### config.mk
export PLATFORM = ihp-sg13g2
export DESIGN_NAME = seq_counter
export DESIGN_NICKNAME = d
export VERILOG_FILES = /design/src/rtl/seq_counter_pkg.sv /design/src/rtl/seq_table.sv /design/src/rtl/seq_counter.sv
export SDC_FILE = /design/constraint.sdc
export NUM_CORES = 1
export LEC_CHECK = 0
export BUFFER_PORTS_ARGS = -buffer_cell sg13g2_buf_2
export CAP_MARGIN = 20
export CORE_UTILIZATION = 25
export CTS_CLUSTER_DIAMETER = 60
export DETAILED_ROUTE_END_ITERATION = 16
export GPL_TIMING_DRIVEN = 0
export SYNTH_ARGS = -nofsm -noshare
export SYNTH_HDL_FRONTEND = slang
export SYNTH_SLANG_ARGS = --single-unit
### constraint.sdc
create_clock -name clk -period 2.7 [get_ports clk]
set_input_delay 0.675 -clock clk [delete_from_list [all_inputs] [get_ports clk]]
set_output_delay 0.675 -clock clk [all_outputs]
set_load 0.005 [all_outputs]
### src/rtl/seq_counter_pkg.sv
// seq_counter_pkg: shared constants and helpers for the programmable-sequence counter.
// Provides direction/mode encodings and the entry-count clamp used by the top level.
// No ports; imported by seq_counter and seq_table.
package seq_counter_pkg;

  localparam logic DIR_FWD      = 1'b0;
  localparam logic DIR_BWD      = 1'b1;
  localparam logic MODE_WRAP    = 1'b0;
  localparam logic MODE_ONESHOT = 1'b1;

  // Effective entry count: a zero length still means one entry, and the
  // length can never exceed the physical table depth.
  function automatic int unsigned len_clamp(input int unsigned len,
                                            input int unsigned depth);
    if (len == 0)    return 1;
    if (len > depth) return depth;
    return len;
  endfunction

endpackage

### src/rtl/seq_table.sv
// seq_table: DEPTH x WIDTH register file holding the counter's sequence values.
// Ports: clk/reset_n; write port wr_en/wr_addr/wr_data (synchronous);
//        read port rd_addr -> rd_data (combinational). Reset loads table[i] = i.
module seq_table
  import seq_counter_pkg::*;
#(
  parameter int WIDTH = 4,
  parameter int DEPTH = 8,
  localparam int IW   = $clog2(DEPTH)
) (
  input  logic             clk,
  input  logic             reset_n,
  input  logic             wr_en,
  input  logic [IW-1:0]    wr_addr,
  input  logic [WIDTH-1:0] wr_data,
  input  logic [IW-1:0]    rd_addr,
  output logic [WIDTH-1:0] rd_data
);

  logic [WIDTH-1:0] mem [DEPTH];
  logic             addr_ok;

  // Only a non-power-of-two depth leaves addresses that map to no entry.
  if (DEPTH == (1 << IW)) begin : g_full
    assign addr_ok = 1'b1;
  end else begin : g_partial
    assign addr_ok = (32'(wr_addr) < DEPTH);
  end

  // Identity init makes the default table behave as a plain binary counter.
  always_ff @(posedge clk or negedge reset_n) begin
    if (!reset_n) begin
      for (int i = 0; i < DEPTH; i++) mem[i] <= WIDTH'(i);
    end else if (wr_en && addr_ok) begin
      mem[wr_addr] <= wr_data;
    end
  end

  assign rd_data = mem[rd_addr];

endmodule

### src/rtl/seq_counter.sv
// seq_counter: steps an index through a programmable value table, forward or
// backward, wrapping or stopping at the terminal entry.
// Ports: clk, reset_n, en, clr, dir, one_shot, len, wr_en/wr_addr/wr_data in;
//        num (table value at idx), idx, tc (one-cycle terminal pulse), done out.
module seq_counter
  import seq_counter_pkg::*;
#(
  parameter int WIDTH = 4,
  parameter int DEPTH = 8,
  localparam int IW   = $clog2(DEPTH),
  localparam int LW   = $clog2(DEPTH + 1)
) (
  input  logic             clk,
  input  logic             reset_n,
  input  logic             en,
  input  logic             clr,
  input  logic             dir,
  input  logic             one_shot,
  input  logic [LW-1:0]    len,
  input  logic             wr_en,
  input  logic [IW-1:0]    wr_addr,
  input  logic [WIDTH-1:0] wr_data,
  output logic [WIDTH-1:0] num,
  output logic [IW-1:0]    idx,
  output logic             tc,
  output logic             done
);

  logic [IW-1:0] idx_q, idx_nxt;
  logic          tc_q, tc_nxt;
  logic          done_q, done_nxt;
  int unsigned   len_eff;
  int unsigned   cur;
  int unsigned   start_i;
  logic          at_term;

  always_comb begin
    len_eff  = len_clamp(32'(len), DEPTH);
    cur      = 32'(idx_q);
    start_i  = (dir == DIR_BWD) ? (len_eff - 1) : 0;

    // An index left beyond the active length (len shrunk mid-run) counts as
    // terminal in either direction, so it re-enters the valid range next step.
    if (cur >= len_eff)      at_term = 1'b1;
    else if (dir == DIR_BWD) at_term = (cur == 0);
    else                     at_term = (cur == len_eff - 1);

    idx_nxt  = idx_q;
    tc_nxt   = 1'b0;
    done_nxt = done_q;

    if (clr) begin
      idx_nxt  = IW'(start_i);
      done_nxt = 1'b0;
    end else if (en && !done_q) begin
      if (!at_term) begin
        idx_nxt = (dir == DIR_BWD) ? (idx_q - IW'(1)) : (idx_q + IW'(1));
      end else begin
        tc_nxt = 1'b1;
        if (one_shot == MODE_ONESHOT) done_nxt = 1'b1;
        else                          idx_nxt  = IW'(start_i);
      end
    end
  end

  always_ff @(posedge clk or negedge reset_n) begin
    if (!reset_n) begin
      idx_q  <= '0;
      tc_q   <= 1'b0;
      done_q <= 1'b0;
    end else begin
      idx_q  <= idx_nxt;
      tc_q   <= tc_nxt;
      done_q <= done_nxt;
    end
  end

  seq_table #(
    .WIDTH (WIDTH),
    .DEPTH (DEPTH)
  ) u_table (
    .clk     (clk),
    .reset_n (reset_n),
    .wr_en   (wr_en),
    .wr_addr (wr_addr),
    .wr_data (wr_data),
    .rd_addr (idx_q),
    .rd_data (num)
  );

  assign idx  = idx_q;
  assign tc   = tc_q;
  assign done = done_q;

endmodule

==> flow_summary.ini, run 1 <==
[synth]
avgSynthCellArea_um2 = 18.3
synth_ff_type = dfrbpq_1
syn_inst = 212
synth_top_area_share_pct = 46.7
synth_top_area_cell = dfrbpq_1
yosys-top-cells-area = dfrbpq_1, mux2_1, mux4_1, o21ai_1, nand2_1
netlist_area_um2 = 3880
synth_seq_cells = 37
yosysSeqAreaShare_pct = 46.7
synth_cell_types = 33
yosysWarnings = 1
synth.net_count = 230

[power_and_ir_drop]
switching_share_pct = 22.1
power.total_mw = 1.57
cellLeakagePower_nw = 688
seqPwrFrac_pct = 58.5
p_int_mw = 1.22
clkPwrFrac_pct = 16.3
power_frac_comb_pct = 25.3
power_switching_mw = 0.347
powerDensity_nw_per_um2 = 361
peakVddDrop_v = 0.00241

[critical_path]
worst_path_dominant_cell_family = buffers and inverters
arrival_ns = 1.42
slowest_stage = dfrbpq_1
path_buf_inv = 4
cp_max_fo = 8
slowest_delay_ns = 0.27
cp-start-kind = flop
end_kind = output port
critical_path_required_ns = 2.03
critical_path_class = flop to output port
path_cells = buf_8, buf_1, inv_4, mux4_1, nand2_1, o21ai_1, buf_2

[sta]
period_minus_slack_ns = 2.10
finalClockSkew_ns = 0.00479
hold_viol = 0
finalSetupViolCount = 0
min_period_over_period_pct = 77.8
tns_ns = 0
drv_fanout = 0
slew_headroom_pct = 79.4
fmax_ghz = 0.476
tightestPinTransition_ns = 0.516
drv_slew = 0
grt_setup_unrepaired = no

[global_route]
grt_pass1_wl_mm = 11.6
use_metal3_pct = 6.99
grt_use_metal4_pct = 0
antenna_found_initial = 0
busiest_layer = Metal2
metal2_usage_pct = 9.46
grt_pass1_vias = 1774
grt_use_total_pct = 4.05
overflow = 0
grt_max_degree = 9

[clock_tree]
clockRootBuffer = buf_4
h-tree-depth = 3
clockBufferDepth = 2
clk_latency_ns = 0.23
cts_made_buffers = 9
cts_setup_buffers = 0
cts_hold_repair.buffers = 0
clock-sinks = 37
cts_resized = 0
clkTransAtPathRegs_ns = 0.05
cts_tree = built

[drt]
drc = 0
routed_wl_mm = 7.29
post_drt_wl_per_cell_um = 27.8
avgViaCountPerCell = 6.44
first_iter_violations = 96
route.antenna.remaining_nets = 0
via_count = 1688
firstDrtPassIters = 4

[floorplan]
start_util_pct = 25.8
n_tap_cell = 0
core-area_um2 = 15000
die_w_um = 160
die_area_um2 = 25500
die_y_um = 160
io_pins = 27
num_rows = 32

[final_layout]
fillers = 1024
fin_cells = 262
areaGrowthSynthToFinish_pct = 12.0
diodes = 0
drive_gt1_share_pct = 18.7
nets = 279
final_core_utilization_pct = 28.9

[min_path]
hold_path.class = flop to flop

[run_status]
outcome = complete, no violations

[placement]
place_inst = 250
globalplace.congestion = 0.489
portBuffers = 24
dp_hpwl_mm = 5.53

[job]
max_cap_violations = 0
-- power by group through the flow --
stage	combinational (mW)	sequential, mW	clock [mW]
4_1_cts	0.403	0.919	0.262
6_report	0.397	0.918	0.256
3_5_place_dp	0.402	0.926	0
2_1_floorplan	0.281	0.915	0
5_1_grt	0.440	0.927	0.281
3_3_place_gp	0.384	0.924	0
-- synth_stat cells, types with 3 or more instances --
cell type	instances
nand2b_1	5
a21oi_1	10
or2_1	3
nor3_1	9
dfrbpq_1	37
mux2_1	19
nor2b_1	3
mux4_1	7
o21ai_1	26
buf_1	5
buf_8	4
and2_1	3
nor2_1	13
nand3_1	6
inv_1	11
nand2_1	22
a221oi_1	5
-- worst min-delay path, cell delays in order, from the launching register on --
cell and delay (ns):
dfrbpq_1 0.18, nand2_1 0.04, o21ai_1 0.04
-- sequential cells by signal, summed over array words and instances (netlist names) --
signal	cells
u_table.mem	32
idx	3
done	1
tc	1
-- cell families (layout without fill, tap and decap cells) --
logic type | Yosys count | in the layout | share of synthesized area, %
and+or+nand+nor | 77 | 77 | 17.4
muxes | 26 | 26 | 15.8
buffers and inverters | 26 | 76 | 8.18
DFF | 37 | 37 | 46.7
AOI/OAI and AO/OA | 45 | 45 | 11.6
xor gates and xnor gates | 1 | 1 | 0.374
-- metrics by stage --
| step | setup WS (ns) | instance area [µm²] | hold WS (ns) |
|---|---|---|---|
| floorplan | 0.926 | 3880 | 0.262 |
| global placement | 0.740 | 4100 | 0.271 |
| detailed placement | 0.611 | 4200 | 0.276 |
| CTS | 0.569 | 4350 | 0.288 |
| global route | 0.484 | 4350 | 0.301 |
| finish | 0.600 | 4350 | 0.287 |
-- placed cells by master, fill, tap and decap left out, drive strengths merged --
cell type  netlist  layout
and3             1       1
nand2           23      23
a22oi            1       1
nand2b           6       6
a21oi           11      11
mux2            19      19
xnor2            1       1
nor3             9       9
nor4             2       2
o21ai           26      26
or4              1       1
and2             3       3
mux4             7       7
nand4            2       2
or2              3       3
nor2            14      14
nand3b           2       2
buf             11      58
a21o             2       2
dfrbpq          37      37
inv             15      18
nand3            6       6
nor2b            5       5
a221oi           5       5
-- layer usage --
| metal | part of all wire [%] | up-vias | routed length [µm] |
|---|---|---|---|
| Metal1 | - | 888 | - |
| Metal2 | 51 | 768 | 3750 |
| Metal3 | 47 | 32 | 3440 |
| Metal4 | 1.4 | 0 | 101 |
| Metal5 | 0 | - | 0 |
-- layout make-up --
cell class / instances / area [µm²] / share of cell area (%)
plain buffers: 11 / 221 / 5.09
multi-input cells: 149 / 1750 / 40.3
flip-flops and latches: 37 / 1810 / 41.7
clock inverters: 3 / 16.3 / 0.376
repair buffers: 38 / 319 / 7.35
clock buffers: 9 / 131 / 3.01
inverters: 15 / 96.2 / 2.21
-- final timing paths --
kind / to / slack [ns] / cells after the start / from
min in group asynchronous: u_table.mem[3] / 0.81 / 2 / reset_n
max in group asynchronous: u_table.mem[29] / 1.45 / 4 / reset_n
min reg2reg: u_table.mem[6] / 0.29 / 2 / u_table.mem[6]
max: num[0] / 0.60 / 7 / idx[2]
min: u_table.mem[6] / 0.29 / 2 / u_table.mem[6]
max reg2reg: idx[2] / 1.06 / 8 / idx[2]
Note: power is estimated with default switching activity, not from simulation.
==> run 2, diff against run 1 <==
Clock period 2.7 ns to 1.9 ns, I/O delays scaled along.
==> run 2 against run 1 <==
Net effect: clock power increased by 42%; clock-buffer cell count unchanged; worst hold slack about the same; sequential share of layout area about the same; final area about the same; core utilization about the same; critical path depth unchanged; setup slack got worse by 0.48 ns; clock skew decreased by 0.00069 ns; final cell count unchanged.
==> flow_summary.ini, run 2 (synthesized netlist as in run 1, its figures left out) <==
[run_status]
outcome = complete, no violations

[global_route]
grt_max_degree = 9
overflow = 0
grt_pass1_vias = 1774
grt_pass1_wl_mm = 11.6
antenna_found_initial = 0
grt_use_total_pct = 4.05

[drt]
drc = 0
routed_wl_mm = 7.34
post_drt_wl_per_cell_um = 28.0
via_count = 1699
firstDrtPassIters = 4
first_iter_violations = 81
avgViaCountPerCell = 6.48
route.antenna.remaining_nets = 0

[floorplan]
die_w_um = 160
die_area_um2 = 25500
die_y_um = 160
start_util_pct = 25.8
core-area_um2 = 15000
n_tap_cell = 0
num_rows = 32
io_pins = 27

[clock_tree]
cts_made_buffers = 9
clock-sinks = 37
clk_latency_ns = 0.23
cts_tree = built
clockBufferDepth = 2
cts_setup_buffers = 0
cts_hold_repair.buffers = 0
clockRootBuffer = buf_4
h-tree-depth = 3
clkTransAtPathRegs_ns = 0.04

[power_and_ir_drop]
power_switching_mw = 0.495
switching_share_pct = 22.2
seqPwrFrac_pct = 58.4
clkPwrFrac_pct = 16.3
cellLeakagePower_nw = 688
power_frac_comb_pct = 25.3
p_int_mw = 1.74
peakVddDrop_v = 0.00342
powerDensity_nw_per_um2 = 513

[critical_path]
path_buf_inv = 4
path_cells = buf_8, buf_2, inv_4, mux4_1, nand2_1, o21ai_1, buf_2
rrSetupSlack_ns = 0.28
slowest_delay_ns = 0.27
cp-start-kind = flop
slowest_stage = dfrbpq_1
critical_path_class = flop to output port
crit_top_cell = buf_2
critical_path_required_ns = 1.42
cp_max_fo = 8
end_kind = output port
arrival_ns = 1.30
worst_path_dominant_cell_family = buffers and inverters

[final_layout]
drive_gt1_share_pct = 19.5
mostFrequentLayoutCells = dfrbpq_1, o21ai_1, buf_2, nand2_1, mux2_1
areaGrowthSynthToFinish_pct = 12.1
largest_reg_flops = 32
diodes = 0
mostFrequentLayoutCell = dfrbpq_1
stdcell_area_um2 = 4350
nets = 279
regMostFlops = u_table.mem

[sta]
finalClockSkew_ns = 0.00410
fmax_ghz = 0.563
drv_slew = 0
hold_viol = 0
tns_ns = 0
slew_headroom_pct = 79.4
min_period_over_period_pct = 93.5
tightestPinTransition_ns = 0.516
period_minus_slack_ns = 1.78
grt_setup_unrepaired = no
finalSetupViolCount = 0
drv_fanout = 0

[job]
max_cap_violations = 0

[placement]
detailed_place.area_um2 = 4200
portBuffers = 24
dp_hpwl_mm = 5.53
globalplace.congestion = 0.489

[min_path]
hold_path.class = flop to flop
run 2: changes by cell type in the layout (fill, tap and decap cells not counted):
cell and delta:
buf_1 -2, buf_2 +2
run 2: repair_timing:
action,CTS,global route
endpoints found under the hold margin,0,0
endpoints found under the setup margin,2,1
gates resized for setup,1,1
run 2: power groups by stage:
stage / clock [mW] / combinational [mW] / sequential, mW
after global placement: 0 / 0.545 / 1.31
after CTS: 0.372 / 0.573 / 1.31
final: 0.363 / 0.566 / 1.30
after global routing: 0.400 / 0.627 / 1.32
after detailed placement: 0 / 0.571 / 1.32
after floorplan: 0 / 0.400 / 1.30
run 2: per-layer routing:
layer,up-vias,GRT usage (%),wire length (µm)
Metal1,888,-,-
Metal5,-,0,0
Metal4,0,0,115
Metal3,32,6.99,3440
Metal2,779,9.46,3790
run 2: worst register-to-register path, stage delays in order, from the launching register on:
cell and delay (ns):
dfrbpq_1 0.21, buf_16 0.09, buf_1 0.16, nor2b_2 0.14, nor2_2 0.05, o21ai_1 0.06, a221oi_1 0.30, nor2b_2 0.24
a22oi_1 0.09, a221oi_1 0.15
run 2: final timing paths:
path                              endpoint  depth (start not counted)           start
max reg2reg                         idx[2]                          9          idx[1]
min reg2reg                 u_table.mem[6]                          2  u_table.mem[6]
min                         u_table.mem[6]                          2  u_table.mem[6]
max in group asynchronous  u_table.mem[29]                          4         reset_n
min in group asynchronous   u_table.mem[3]                          2         reset_n
max                                 num[0]                          7          idx[2]
run 2: final cells by class:
class	instances	area, µm²
inverter	15	96.2
fill	1024	10700
clock buffer	9	131
buffer	11	221
timing repair buffer	38	323
clock inverter	3	16.3
sequential	37	1810
multi-input combinational	149	1750
run 2: per-stage QoR:
stage | power, mW | std cells | util [%] | worst slack (ns) | hold slack (ns)
after floorplan | 1.70 | 212 | - | 0.326 | 0.262
after global placement | 1.86 | 236 | 27.3 | 0.140 | 0.271
after detailed placement | 1.89 | 250 | 27.9 | 0.0111 | 0.276
after CTS | 2.25 | 262 | 28.9 | 0.0811 | 0.288
after global routing | 2.34 | 262 | 28.9 | 0.0215 | 0.301
final | 2.23 | 262 | 28.9 | 0.124 | 0.287
==> run 3, diff against run 2 <==
Settings changed: REMOVE_ABC_BUFFERS set to 1, SKIP_LAST_GASP set to 1.
==> run 3 against run 2 <==
Net effect: non-clock buffer count decreased by 6; die area unchanged; wire length decreased by 6.0%; sequential share of layout area increased by 1.8 points; power decreased by 3.0%; critical path type unchanged; largest power group unchanged.
==> flow_summary.ini, run 3 (synthesized netlist as in run 1, its figures left out) <==
[job]
max_cap_violations = 0

[clock_tree]
cts_tree = built
clkTransAtPathRegs_ns = 0.04
clockBufferDepth = 2
cts_setup_buffers = 0
cts_hold_repair.buffers = 0
cts_made_buffers = 9
h-tree-depth = 3
clock-sinks = 37
clockRootBuffer = buf_4
clk_latency_ns = 0.22

[global_route]
grt_pass1_vias = 1695
grt_max_degree = 9
overflow = 0
grt_use_total_pct = 3.77
grt_pass1_wl_mm = 10.8
antenna_found_initial = 0

[min_path]
hold_path.class = flop to flop

[critical_path]
critical_path_required_ns = 1.42
end_kind = output port
critical_path_class = flop to output port
cp-start-kind = flop
cp_max_fo = 8
rrSetupSlack_ns = 0.20
arrival_ns = 1.28

[sta]
tns_ns = 0
grt_setup_unrepaired = no
hold_viol = 0
tightestPinTransition_ns = 0.518
min_period_over_period_pct = 92.1
fmax_ghz = 0.571
finalSetupViolCount = 0
slew_headroom_pct = 79.3
period_minus_slack_ns = 1.75
drv_fanout = 0
drv_slew = 0
layout_setup_ws_ns = 0.150
finalClockSkew_ns = 0.000635

[final_layout]
areaGrowthSynthToFinish_pct = 7.53
mostFrequentLayoutCell = dfrbpq_1
mostFrequentLayoutCells = dfrbpq_1, buf_2, o21ai_1, nand2_1, mux2_1
diodes = 0
largest_reg_flops = 32
nets = 273
regMostFlops = u_table.mem
drive_gt1_share_pct = 19.1

[placement]
dp_slack_ns = 0.000529
dp_hpwl_mm = 5.33
globalplace.congestion = 0.513
portBuffers = 26

[floorplan]
n_tap_cell = 0
die_area_um2 = 25500
core-area_um2 = 15000
start_util_pct = 25.8
io_pins = 27
die_y_um = 160
num_rows = 32
die_w_um = 160

[power_and_ir_drop]
seqPwrFrac_pct = 60.0
power_switching_mw = 0.473
cellLeakagePower_nw = 698
powerDensity_nw_per_um2 = 519
power.total_mw = 2.17
power_frac_comb_pct = 23.8
p_int_mw = 1.69
switching_share_pct = 21.8
clkPwrFrac_pct = 16.2
peakVddDrop_v = 0.00598

[drt]
via_count = 1669
first_iter_violations = 74
drc = 0
routed_wl_mm = 6.90
avgViaCountPerCell = 6.52
firstDrtPassIters = 4
post_drt_wl_per_cell_um = 27.0
route.antenna.remaining_nets = 0

[run_status]
outcome = complete, no violations
-- run 3: worst paths after layout --
| kind | startpoint | endpoint | depth (start not counted) |
|---|---|---|---|
| setup / recovery | idx[2] | num[0] | 7 |
| hold / removal | u_table.mem[1] | u_table.mem[1] | 2 |
| setup reg to reg | idx[2] | idx[2] | 9 |
| hold reg to reg | u_table.mem[1] | u_table.mem[1] | 2 |
| max in group asynchronous | reset_n | idx[2] | 3 |
| min in group asynchronous | reset_n | tc | 2 |
-- run 3: per-layer routing --
layer   GRT usage, %  wire length [µm]  up-vias
Metal5             0                 0        -
Metal3          6.84              3480       32
Metal2          8.38              3310      765
Metal1             -                 -      872
Metal4             0               112        0
-- run 3: area by class of cell --
type | instances | area (µm²)
clock inverter | 3 | 16.3
fill | 1019 | 10900
inverter | 15 | 96.2
timing repair buffer | 43 | 367
sequential | 37 | 1810
clock buffer | 9 | 131
multi-input combinational | 149 | 1750
-- run 3: worst max-delay path: stages, from the launching register on --
cell	delay, ns
dfrbpq_1	0.19
buf_2	0.19
buf_2	0.18
inv_4	0.06
mux4_1	0.20
nand2_1	0.05
o21ai_1	0.07
buf_2	0.11
-- run 3: power groups by stage --
stage                     clock (mW)  sequential (mW)  combinational (mW)
after floorplan                    0             1.33               0.312
after global placement             0             1.36               0.447
after detailed placement           0             1.31               0.520
after CTS                      0.360             1.30               0.521
after global routing           0.390             1.31               0.575
final                          0.352             1.30               0.516
-- run 3: through the flow --
stage | hold WS, ns | instance area, µm² | util (%) | std cells
floorplan | 0.262 | 3660 | - | 201
global placement | 0.272 | 3900 | 25.9 | 227
detailed placement | 0.277 | 4020 | 26.7 | 244
CTS | 0.289 | 4170 | 27.7 | 256
global route | 0.297 | 4170 | 27.8 | 256
finish | 0.288 | 4170 | 27.8 | 256
-- run 3: repair_timing --
| action | 4_1_cts | 5_1_grt |
|---|---|---|
| resized for setup | 1 | 3 |
| endpoints found under the setup margin | 2 | 4 |
| endpoints found under the hold margin | 0 | 0 |
